`src/rtl/snn_spi_config_loader.sv`:
```
// snn_spi_config_loader: SPI mode-0 frames (4b addr + 8b data, MSB first) to register-file write pulses.
// Define SNN_CFG_AUTO_INC_EN for burst mode (further bytes go to addr+1, 4-bit wrap).
module snn_spi_config_loader (
   input  logic       clk,
   input  logic       reset,
   input  logic       cs_n,
   input  logic       sck,
   input  logic       mosi,
   output logic [3:0] cfg_addr,
   output logic [7:0] cfg_data,
   output logic       cfg_we,
   output logic       busy,
   output logic       frame_err,
   output logic [7:0] write_count
);
   localparam logic [2:0] ARM   = 3'd0;
   localparam logic [2:0] IDLE  = 3'd1;
   localparam logic [2:0] ADDR  = 3'd2;
   localparam logic [2:0] DATA  = 3'd3;
   localparam logic [2:0] WRITE = 3'd4;
   localparam logic [2:0] HOLD  = 3'd5;
   logic [1:0] cs_s_q, cs_s_d, mosi_s_q, mosi_s_d;
   logic [2:0] sck_s_q, sck_s_d;
   logic [2:0] state_q, state_d, cnt_q, cnt_d;
   logic [3:0] addr_sr_q, addr_sr_d, cfg_addr_q, cfg_addr_d;
   logic [7:0] data_sr_q, data_sr_d, cfg_data_q, cfg_data_d;
   logic [7:0] write_count_q, write_count_d;
   logic       cfg_we_q, cfg_we_d, frame_err_q, frame_err_d;
   logic       cs_hi, sck_rise, bit_in, data_abort_err;
`ifdef SNN_CFG_AUTO_INC_EN
   logic       burst_q, burst_d;
   assign data_abort_err = (cnt_q != 3'd0) || !burst_q;
`else
   assign data_abort_err = 1'b1;
`endif
   assign cs_hi    = cs_s_q[1];
   assign sck_rise = sck_s_q[1] & ~sck_s_q[2];
   assign bit_in   = mosi_s_q[1];
   always_comb begin
      cs_s_d        = {cs_s_q[0], cs_n};
      sck_s_d       = {sck_s_q[1:0], sck};
      mosi_s_d      = {mosi_s_q[0], mosi};
      state_d       = state_q;
      cnt_d         = cnt_q;
      addr_sr_d     = addr_sr_q;
      data_sr_d     = data_sr_q;
      cfg_addr_d    = cfg_addr_q;
      cfg_data_d    = cfg_data_q;
      write_count_d = write_count_q;
      cfg_we_d      = 1'b0;
      frame_err_d   = 1'b0;
`ifdef SNN_CFG_AUTO_INC_EN
      burst_d       = burst_q;
`endif
      case (state_q)
         // Leave ARM only once the synchronizer holds post-reset samples, so a frame in flight is dropped.
         ARM: begin
            cnt_d   = (cnt_q == 3'd2) ? cnt_q : cnt_q + 3'd1;
            state_d = (cnt_q == 3'd2 && cs_hi) ? IDLE : ARM;
         end
         IDLE: begin
            cnt_d   = 3'd0;
            state_d = cs_hi ? IDLE : ADDR;
`ifdef SNN_CFG_AUTO_INC_EN
            burst_d = 1'b0;
`endif
         end
         ADDR: begin
            if (sck_rise) begin
               addr_sr_d = {addr_sr_q[2:0], bit_in};
               cnt_d     = (cnt_q == 3'd3) ? 3'd0 : cnt_q + 3'd1;
               state_d   = (cnt_q == 3'd3) ? DATA : ADDR;
            end else if (cs_hi) begin
               state_d     = IDLE;
               frame_err_d = cnt_q != 3'd0;
            end
         end
         DATA: begin
            if (sck_rise) begin
               data_sr_d = {data_sr_q[6:0], bit_in};
               cnt_d     = cnt_q + 3'd1;
               state_d   = (cnt_q == 3'd7) ? WRITE : DATA;
            end else if (cs_hi) begin
               state_d     = IDLE;
               frame_err_d = data_abort_err;
            end
         end
         WRITE: begin
            cfg_we_d      = 1'b1;
            cfg_addr_d    = addr_sr_q;
            cfg_data_d    = data_sr_q;
            write_count_d = (write_count_q == 8'hFF) ? write_count_q : write_count_q + 8'd1;
            state_d       = cs_hi ? IDLE : HOLD;
`ifdef SNN_CFG_AUTO_INC_EN
            if (!cs_hi) begin
               state_d   = DATA;
               addr_sr_d = addr_sr_q + 4'd1;
               burst_d   = 1'b1;
            end
`endif
         end
         HOLD: state_d = cs_hi ? IDLE : HOLD;
         default: state_d = ARM;
      endcase
   end
   always_ff @(posedge clk or posedge reset) begin
      if (reset) begin
         cs_s_q        <= 2'b11;
         sck_s_q       <= 3'b000;
         mosi_s_q      <= 2'b00;
         state_q       <= ARM;
         cnt_q         <= 3'd0;
         addr_sr_q     <= 4'd0;
         data_sr_q     <= 8'd0;
         cfg_addr_q    <= 4'd0;
         cfg_data_q    <= 8'd0;
         write_count_q <= 8'd0;
         cfg_we_q      <= 1'b0;
         frame_err_q   <= 1'b0;
`ifdef SNN_CFG_AUTO_INC_EN
         burst_q       <= 1'b0;
`endif
      end else begin
         cs_s_q        <= cs_s_d;
         sck_s_q       <= sck_s_d;
         mosi_s_q      <= mosi_s_d;
         state_q       <= state_d;
         cnt_q         <= cnt_d;
         addr_sr_q     <= addr_sr_d;
         data_sr_q     <= data_sr_d;
         cfg_addr_q    <= cfg_addr_d;
         cfg_data_q    <= cfg_data_d;
         write_count_q <= write_count_d;
         cfg_we_q      <= cfg_we_d;
         frame_err_q   <= frame_err_d;
`ifdef SNN_CFG_AUTO_INC_EN
         burst_q       <= burst_d;
`endif
      end
   end
   assign cfg_addr    = cfg_addr_q;
   assign cfg_data    = cfg_data_q;
   assign cfg_we      = cfg_we_q;
   assign frame_err   = frame_err_q;
   assign write_count = write_count_q;
   assign busy        = (state_q != IDLE) && (state_q != ARM);
endmodule

```
`config.mk`:
```
export PLATFORM = asap7
export DESIGN_NAME = snn_spi_config_loader
export DESIGN_NICKNAME = d
export VERILOG_FILES = /design/src/rtl/snn_spi_config_loader.sv
export SDC_FILE = /design/constraint.sdc
export NUM_CORES = 1
export LEC_CHECK = 0
export BUFFER_PORTS_ARGS = -buffer_cell BUFx2_ASAP7_75t_R
export CAP_MARGIN = 20
export CORE_AREA = 1 1 8.8 9
export CORNER = BC
export DETAILED_ROUTE_END_ITERATION = 10
export DIE_AREA = 0 0 9.8 10
export PLACE_DENSITY = 0.75
export SLEW_MARGIN = 10
export SYNTH_ARGS = -nofsm -noshare
export SYNTH_HDL_FRONTEND = slang
export SYNTH_SLANG_ARGS = --single-unit
```
`constraint.sdc`:
```
# times in ps, capacitances in fF
create_clock -name clk -period 200 [get_ports clk]
set_input_delay 40 -clock clk [delete_from_list [all_inputs] [get_ports clk]]
set_output_delay 40 -clock clk [all_outputs]
set_load 1 [all_outputs]
```
==> impl_metrics.ini, run 1 <==
[floorplan]
rows = 29
die_h_um = 10
die-area_sq_um = 98.00
ios = 28
initial_core_util = 0.5264
coreArea_sq_um = 60.46
die_w_um = 9.800

[synthesis]
synthTopCellsByArea = DFFASRHQNx1 56%, NAND2x1 4.9%, OA21x2 4.8%
synth_top_area_cell = DFFASRHQNx1
synth_fa_ha_area_frac = 0
synthSimpleGateAreaFrac = 0.1878
ys_seq_elements = 47
synth_comb_area_leader = simple AND/OR/NAND/NOR gates
synth-xor-area-share = 0.02611
synth_compound_area_frac = 0.1443
yosysUniqueCellTypes = 33
synth_warnings = 1
synth_cells = 201
syn-mean-instance-area_sq_um = 0.1583
yosysSeqAreaShare = 0.5598
synth_top_area_share = 0.5598
netlist_area_sq_um = 31.83

[sta]
finalHoldViolCount = 0
setup_viol = 0
tns_ps = 0
tightest_slew_ps = 68.19
fmax_mhz = 5182
grt_setup_unrepaired = no
slew_headroom = 0.7869
fin_crit_sh = 0.9648
period_minus_slack_ps = 193.0
worst_slack_ps = 7.030
finClkSkew_ps = 5.798
slew_violations = 0

[cts]
cts.clk_slew.worst_paths_ps = 31
cts_tree = built
cts_sinks = 47
cts_buffers = 5
clockRootBuffer = BUFx2
htree_levels = 2
insertion_delay_ps = 43
ctsResizeCount = 0
cts_max_path_buffers = 2

[placed_design]
dpl.hpwl_um = 368.8
port_buffers = 27
place_congestion = 0.5687
dpl_worst_slack_ps = 26.95

[global_route]
grt_usage = 0.06668
grt_pass1_wl_um = 844
grt_pass1_vias = 1869
grt_start_max_net_pins = 40
grt.overflow.total = 0

[power_and_ir_drop]
power.density_mw_per_mm2 = 26550
ir_drop_mv = 7.551
power_leakage_nw = 18.05

[worst_setup_path]
critPathKind = reg2out
worst_ep_required_time_ps = 160
end_kind = primary output
crit_fanout = 7
crit_path_start_kind = flop
crit_arrival_ps = 153

[drt]
drt-vias-per-instance = 5.922
drc = 0
vias = 2043
drt_first_pass_iters = 2
ant_nets = 0
drt_iter0_markers = 52
avgRoutedWirePerCell_um = 1.481
wl_um = 511

[outcome]
status = complete, no violations

[layout]
final_cell_mix = 47 x DFFASRHQNx1, 47 x TIEHIx1, 35 x BUFx2, 33 x INVx1, 18 x NAND2x1
nFillCells = 314
diodes = 0
final_nets = 291
syn_to_final_growth_pct = 21.07
drive_above_1_share = 0.2962

[worst_hold_path]
hold_path_class = in2reg

[job]
cap_violations = 0
-- area by class of cell --
cell class	count	area, sq um	area share
clock buffers	6	0.5978	0.01551
clock inverters	2	0.2041	0.005297
inverters	36	1.648	0.04275
multi-input cells	109	11.40	0.2959
flip-flops and latches	47	17.82	0.4624
well taps	58	1.691	0.04389
tie cells	47	2.056	0.05335
repair buffers	40	3.120	0.08097
-- state kept, by name (all words and copies together), names as in the netlist --
name	cells
cnt_q	3
cfg_addr	4
cs_s_q	2
data_sr_q	8
state_q	3
write_count	8
sck_s_q	3
cfg_we	1
frame_err	1
cfg_data	8
addr_sr_q	4
mosi_s_q	2
-- repair_timing --
item,in CTS,in global routing
hold buffers,3,0
endpoints found under the hold margin,3,0
setup buffers,0,0
-- cell usage after synthesis --
master and number:
NAND2x1 18, OA21x2 15, XNOR2x2 3, BUFx6f 3
BUFx3 2, OR2x2 1, AOI21x1 12, BUFx4f 2
AO211x2 1, XNOR2x1 2, OAI21x1 1, OA22x2 1
AND2x2 8, AOI211x1 1, OR3x1 8, AND4x1 3
INVx4 1, NOR2x1 5, AO221x1 1, TIEHIx1 1
AO32x1 1, INVx1 33, AND5x1 3, BUFx2 1
DFFASRHQNx1 47, AND3x1 13, OR5x1 1, AO21x1 1
OR4x1 4, OA211x2 3, AO22x2 2, NOR3x1 1
INVx2 2
-- power breakdown --
group | internal, W | switching (W) | total (W) | leakage, nW
sequential | 0.000380 | 0.0000791 | 0.000459 | 5.06
clock | 0.0000775 | 0.000122 | 0.000199 | 0.609
combinational | 0.000185 | 0.000179 | 0.000365 | 12.4
total | 0.000643 | 0.000380 | 0.00102 | 18.0
-- cells by family after synthesis --
| family | count (synthesis) |
|---|---|
| AOI/OAI and AO/OA | 39 |
| xor gates and xnor gates | 5 |
| buffers and inverters | 44 |
| DFF | 47 |
| other | 1 |
| and+or+nand+nor | 65 |
-- per-layer routing --
layer / part of all wire / wire, um / GRT usage
M7: 0 / 0 / 0
M6: 0 / 0 / 0
M5: 0.025 / 13 / 0.01837
M4: 0.088 / 45 / 0.02301
M3: 0.51 / 261 / 0.1370
M2: 0.37 / 190 / 0.1466
-- worst max-delay path, stage by stage (launching register included) --
cell and delay (ps):
DFFASRHQNx1 50, BUFx3 22, NAND2x1 20, BUFx2 19
-- per-stage QoR --
step	util	total power [W]	hold slack, ps	cells	area, sq um
6_report	0.6373	0.001023	6.388	345	38.53
5_1_grt	0.6373	0.001057	4.091	345	38.53
4_1_cts	0.6373	0.001026	5.734	345	38.53
3_5_place_dp	0.6204	0.0008297	31.59	334	37.51
3_3_place_gp	0.6204	0.0008236	31.21	334	37.51
2_1_floorplan	-	0.0007727	30.03	247	33.84
-- path summary, 6_finish.rpt --
| kind | startpoint | slack [ps] | to | cells past startpoint |
|---|---|---|---|---|
| worst max-delay path | state_q[1]$_DFF_PP0_ | 7 | busy | 3 |
| worst min-delay path | sck | 6 | sck_s_q[0]$_DFF_PP0_ | 2 |
| worst max register to register | write_count[1]$_DFFE_PP0P_ | 20 | write_count[4]$_DFFE_PP0P_ | 4 |
| worst min register to register | mosi_s_q[0]$_DFF_PP0_ | 30 | mosi_s_q[1]$_DFF_PP0_ | 1 |
| max in group asynchronous | reset | 130 | write_count[7]$_DFFE_PP0P_ | 3 |
| min in group asynchronous | reset | 7 | cfg_data[5]$_DFFE_PP0P_ | 2 |
No activity file was read; power rests on OpenSTA's default activity.
==> run 2, diff against run 1 <==
==> constraint.sdc (replaced) <==
# times in ps, capacitances in fF
create_clock -name clk -period 190 [get_ports clk]
set_input_delay 38 -clock clk [delete_from_list [all_inputs] [get_ports clk]]
set_output_delay 38 -clock clk [all_outputs]
set_load 1 [all_outputs]
==> run 2 against run 1 <==
Clock skew down 2.2 ps. Non-clock buffer count up 2. Count of clock-buffer cells in the layout increased by 1. Final cell count increased by 0.58%. Critical path depth is the same. Power up 4.2%. Routed wire length increased by 0.20%. Worst hold slack worse by 2.3 ps. Combinational power is 6.3% higher. Sequential power up 5.7%. Die area is the same. Sequential share of layout area decreased by 0.31 points. Largest cell class unchanged.
==> impl_metrics.ini, run 2 (synthesized netlist as in run 1, its figures left out) <==
[outcome]
status = complete, no violations

[drt]
avgRoutedWirePerCell_um = 1.476
ant_nets = 0
wl_um = 512
route.m3.wl_um = 260
drt_first_pass_iters = 4
drt_iter0_markers = 55
drc = 0
drt-vias-per-instance = 5.925
drt-m2-wl_um = 196
wl_m4_um = 39
top_layer_used = M5
vias = 2056

[layout]
drive_above_1_share = 0.3045
design_area_sq_um = 38.80
final_nets = 293
final_cell_mix = 47 x DFFASRHQNx1, 47 x TIEHIx1, 36 x BUFx2, 33 x INVx1, 17 x NAND2x1
syn_to_final_growth_pct = 21.90
diodes = 0

[cts]
insertion_delay_ps = 41
cts.clk_slew.worst_paths_ps = 31
clockRootBuffer = BUFx2
cts_max_path_buffers = 2
cts_tree = built
htree_levels = 2
cts_sinks = 47
cts_buffers = 5

[sta]
setup_viol = 0
period_minus_slack_ps = 184.5
tns_ps = 0
finalHoldViolCount = 0
timing.hold.ws_ps = 4.110
worst_slack_ps = 5.516
slew_headroom = 0.7951
tightest_slew_ps = 65.57
grt_setup_unrepaired = no
fmax_mhz = 5421
fin_crit_sh = 0.9710
finClkSkew_ps = 3.606
slew_violations = 0

[floorplan]
die_w_um = 9.800
coreArea_sq_um = 60.46
ios = 28
rows = 29
die-area_sq_um = 98.00
initial_core_util = 0.5264
die_h_um = 10

[placed_design]
dpl.hpwl_um = 368.3
placed_cell_area_sq_um = 37.75
place_congestion = 0.5817
dpl_worst_slack_ps = 22.62
port_buffers = 27

[power_and_ir_drop]
p_int_w = 0.0006713
ir_drop_mv = 6.033
seq_power_share = 0.455
power.density_mw_per_mm2 = 27490
clockPowerShare = 0.181
p_sw_w = 0.0003951
switching_share = 0.3705
power_leakage_nw = 18.52
comb_power_share = 0.364

[global_route]
grt_usage = 0.06757
grt.overflow.total = 0
grt_pass1_vias = 1887
grt_pass1_wl_um = 853
grt_start_max_net_pins = 40

[job]
cap_violations = 0

[worst_setup_path]
cp_slowest_cell = DFFASRHQNx1
crit_arrival_ps = 146
critPathKind = reg2out
end_kind = primary output
path_cells = BUFx6f, NAND2x2, BUFx2
worst_path_largest_cell_delay_ps = 53
crit_fanout = 7
worst_ep_required_time_ps = 152
crit_path_start_kind = flop

[worst_hold_path]
hold_path_class = in2async
run 2: cell type report:
cell class / count / area [sq um]
fillers: 327 / 21.67
multi-input cells: 109 / 11.46
clock buffers: 7 / 0.6124
flip-flops and latches: 47 / 17.82
clock inverters: 1 / 0.1021
repair buffers: 42 / 3.412
well taps: 58 / 1.691
inverters: 36 / 1.648
tie cells: 47 / 2.056
run 2: worst paths after layout:
kind	slack, ps	startpoint	cells after the start	endpoint
worst max-delay path	6	state_q[1]$_DFF_PP0_	3	busy
worst min-delay path	4	reset	2	data_sr_q[4]$_DFFE_PP0P_
worst max register to register	16	state_q[2]$_DFF_PP0_	4	data_sr_q[3]$_DFFE_PP0P_
worst min register to register	32	mosi_s_q[0]$_DFF_PP0_	1	mosi_s_q[1]$_DFF_PP0_
max in group asynchronous	125	reset	3	write_count[5]$_DFFE_PP0P_
min in group clk	5	mosi	2	mosi_s_q[0]$_DFF_PP0_
run 2: critical path: cells and delay by family, from the launching register on:
kind,cells,cell delay (ps)
flops,1,53
buf+inv,2,37
simple gates,1,14
run 2: repair_timing:
item,in CTS,in global routing
resized for setup,1,1
hold endpoints to repair,3,0
setup endpoints to repair,1,1
hold buffers,3,0
setup buffers,0,0
run 2: power groups by stage:
| stage | Combinational, W | Sequential (W) | Clock, W |
|---|---|---|---|
| 6_report | 0.000388 | 0.000485 | 0.000193 |
| 5_1_grt | 0.000405 | 0.000491 | 0.000206 |
| 4_1_cts | 0.000383 | 0.000485 | 0.000196 |
| 3_5_place_dp | 0.000378 | 0.000494 | 0 |
| 3_3_place_gp | 0.000375 | 0.000493 | 0 |
| 2_1_floorplan | 0.000328 | 0.000485 | 0 |
run 2: layer usage:
layer,up-vias,GRT usage
M7,-,0
M6,0,0
M5,0,0.02362
M4,17,0.02547
M3,106,0.1389
M2,1152,0.1420
M1,781,-
run 2: per-stage QoR:
stage	cells	util	total power, W
CTS	347	0.6407	0.001064
global route	347	0.6417	0.001102
detailed placement	336	0.6243	0.0008718
floorplan	247	-	0.0008134
global placement	336	0.6243	0.0008686
finish	347	0.6417	0.001066
==> run 3, diff against run 2 <==
--- a/config.mk
+++ b/config.mk
@@ -5,13 +5,13 @@
 export SDC_FILE = /design/constraint.sdc
 export NUM_CORES = 1
 export LEC_CHECK = 0
+export ABC_AREA = 1
 export BUFFER_PORTS_ARGS = -buffer_cell BUFx2_ASAP7_75t_R
 export CAP_MARGIN = 20
-export CORE_AREA = 1 1 8.8 9
+export CORE_AREA = 1 1 10.9 11.1
 export CORNER = BC
 export DETAILED_ROUTE_END_ITERATION = 10
-export DIE_AREA = 0 0 9.8 10
-export PLACE_DENSITY = 0.75
+export DIE_AREA = 0 0 11.9 12.1
 export SLEW_MARGIN = 10
 export SYNTH_ARGS = -nofsm -noshare
 export SYNTH_HDL_FRONTEND = slang
==> run 3 against run 2 <==
Sequential share of layout area down 2.1 points. Combinational power down 19%. Global-route usage down 2.1 points. Non-clock buffer count down 1. Power down 21%. Largest cell class unchanged. Worst hold slack better by 0.70 ps. Register-to-register slack about the same. Area after synthesis up 3.8%. Largest power group unchanged. Utilization down 23 points. Final area up 4.8%.
==> impl_metrics.ini, run 3 <==
[sta]
grt_setup_unrepaired = no
fin_crit_sh = 0.9470
finalHoldViolCount = 0
fmax_mhz = 5558
tightest_slew_ps = 63.14
setup_viol = 0
slew_violations = 0
tns_ps = 0
finClkSkew_ps = 4.237
slew_headroom = 0.8027
period_minus_slack_ps = 179.9

[floorplan]
die_w_um = 11.90
die_h_um = 12.10
initial_core_util = 0.3365
die-area_sq_um = 144.0
coreArea_sq_um = 98.18
ios = 28
rows = 37

[synthesis]
synth_warnings = 1
syn-mean-instance-area_sq_um = 0.1502
synth_cells = 220
synthTopCellsByArea = DFFASRHQNx1 54%, NOR2x1 6.9%, AO21x1 6.6%
synth_top_area_cell = DFFASRHQNx1
synthTopCellsByCount = 47 x DFFASRHQNx1, 43 x INVx1, 26 x NOR2x1
yosysSeqAreaShare = 0.5393
yosysUniqueCellTypes = 29
synth-main-ff-cell = DFFASRHQNx1
synth_top_area_share = 0.5393
ys_seq_elements = 47
synthArstFlopShare = 1.000
synthMostInstantiatedCell = DFFASRHQNx1
netlist_area_sq_um = 33.04

[worst_setup_path]
crit_arrival_ps = 142
r2r-start = state_q[1]$_DFF_PP0_
worst_path_largest_cell_delay_ps = 58
reg2regPathDepth = 7
crit_path_start_kind = flop
reg2reg_to = write_count[2]$_DFFE_PP0P_
cp-startpoint = state_q[1]$_DFF_PP0_
cp.depth = 3
r2r_slack_ps = 15
cp_slowest_cell = DFFASRHQNx1
critPathKind = reg2out
worstSetupEndpoint = busy
end_kind = primary output
crit_fanout = 3
crit_family = flip-flops
cp.buffers_inverters = 2
worst_ep_required_time_ps = 152
path_cells = AND2x4, INVx1, BUFx2

[placed_design]
placed_cell_area_sq_um = 39.69
dpl.hpwl_um = 373.1
port_buffers = 27
place_congestion = 0.5015

[cts]
cts_tree = built
clockRootBuffer = BUFx2
cts_sinks = 47
ctsResizeCount = 0
htree_levels = 2
insertion_delay_ps = 41
cts_max_path_buffers = 2
cts.clk_slew.worst_paths_ps = 30
cts_buffers = 5

[worst_hold_path]
hold_path_class = in2reg
hp-start = sck

[global_route]
grt.overflow.total = 0
grt_pass1_vias = 1935
grt_start_max_net_pins = 26
grt_pass1_wl_um = 878
grt_usage = 0.04649

[power_and_ir_drop]
comb_power_share = 0.373
switching_share = 0.4080
clockPowerShare = 0.203
seq_power_share = 0.424
power.density_mw_per_mm2 = 20780
ir_drop_mv = 5.416
p_sw_w = 0.0003447
power_leakage_nw = 18.57
p_int_w = 0.0005001

[layout]
diodes = 0
syn_to_final_growth_pct = 23.08
final_cell_mix = 47 x DFFASRHQNx1, 47 x TIEHIx1, 43 x INVx1, 36 x BUFx2, 26 x NOR2x1
drive_above_1_share = 0.2500
final_nets = 316
design_area_sq_um = 40.66

[drt]
drt-m2-wl_um = 210
wl_m4_um = 29
drt_iter0_markers = 54
route.m3.wl_um = 251
vias = 1943
drc = 0
drt_first_pass_iters = 3
wl_um = 500
avgRoutedWirePerCell_um = 1.295
drt-vias-per-instance = 5.034
ant_nets = 0

[outcome]
status = complete, no violations

[job]
cap_violations = 0
[run 3: changes by cell type in the layout (fill, tap and decap cells not counted), sizes merged, moves of 3 or more]
cell	change
OR3	-7
AO21	+24
AND3	-8
OAI21	+8
NAND3	+4
AND5	-3
INV	+14
AOI21	-5
AND4	-3
XNOR2	-5
OR4	-4
OA21	-12
XOR2	+6
NOR2	+24
[run 3: per-layer routing]
| metal | global-route usage | share of wire | vias to the layer above |
|---|---|---|---|
| M1 | - | - | 802 |
| M2 | 0.1064 | 0.42 | 1077 |
| M3 | 0.09248 | 0.50 | 50 |
| M4 | 0.01850 | 0.058 | 14 |
| M5 | 0.01080 | 0.018 | 0 |
| M6 | 0 | 0 | 0 |
| M7 | 0 | 0 | - |
[run 3: worst register-to-register path: cells and delay by family (launching register included)]
family	cells	stage delay, ps
flops	1	58
compound gates	2	22
buf+inv	2	18
simple gates	3	65
[run 3: area by class of cell]
| type | count | area (sq um) |
|---|---|---|
| Inverter | 49 | 2.274 |
| Timing Repair Buffer | 41 | 3.208 |
| Clock inverter | 2 | 0.1458 |
| Tap cell | 74 | 2.158 |
| Sequential cell | 47 | 17.82 |
| Multi-Input combinational cell | 120 | 12.57 |
| Fill cell | 509 | 57.52 |
| Clock buffer | 6 | 0.4374 |
| Tie cell | 47 | 2.056 |
[run 3: how the worst min path moves through the flow]
stage | endpoint | cells past startpoint
2_1_floorplan | cs_s_q[0]$_DFF_PP1_ | 0
3_3_place_gp | mosi_s_q[1]$_DFF_PP0_ | 1
3_5_place_dp | cs_s_q[1]$_DFF_PP1_ | 1
4_1_cts | mosi_s_q[0]$_DFF_PP0_ | 2
5_1_grt | mosi_s_q[0]$_DFF_PP0_ | 2
6_report | sck_s_q[0]$_DFF_PP0_ | 2
[run 3: per-stage QoR]
stage          hold WS (ps)  power [W]  std cells    util  setup WS, ps
4_1_cts               3.068  0.0008553        386  0.4142         7.714
5_1_grt              0.4062  0.0008855        386  0.4142         2.209
3_5_place_dp          31.05  0.0006827        373  0.4042         18.20
2_1_floorplan         28.03  0.0006362        266       -         24.17
6_report              4.814  0.0008448        386  0.4142         10.07
3_3_place_gp          31.16  0.0006824        373  0.4042         19.14
[run 3: logic make-up after synthesis]
logic type,share of synthesized area
flip-flops,0.5393
other,0.001324
XOR/XNOR,0.03001
AO/OA/AOI/OAI,0.1443
AND/OR/NAND/NOR,0.2061
buffers and inverters,0.07899
[run 3: power by group through the flow]
stage	Clock [W]	Combinational (W)	Sequential [W]
after floorplan	0	0.000266	0.000371
after global placement	0	0.000315	0.000367
after detailed placement	0	0.000315	0.000368
after CTS	0.000178	0.000318	0.000359
after global routing	0.000189	0.000334	0.000362
final	0.000171	0.000315	0.000358
[run 3: what timing repair did]
action / 4_1_cts / 5_1_grt
hold endpoints to repair: 3 / 0
hold buffers: 3 / 0
setup endpoints to repair: 1 / 0
setup buffers: 2 / 0
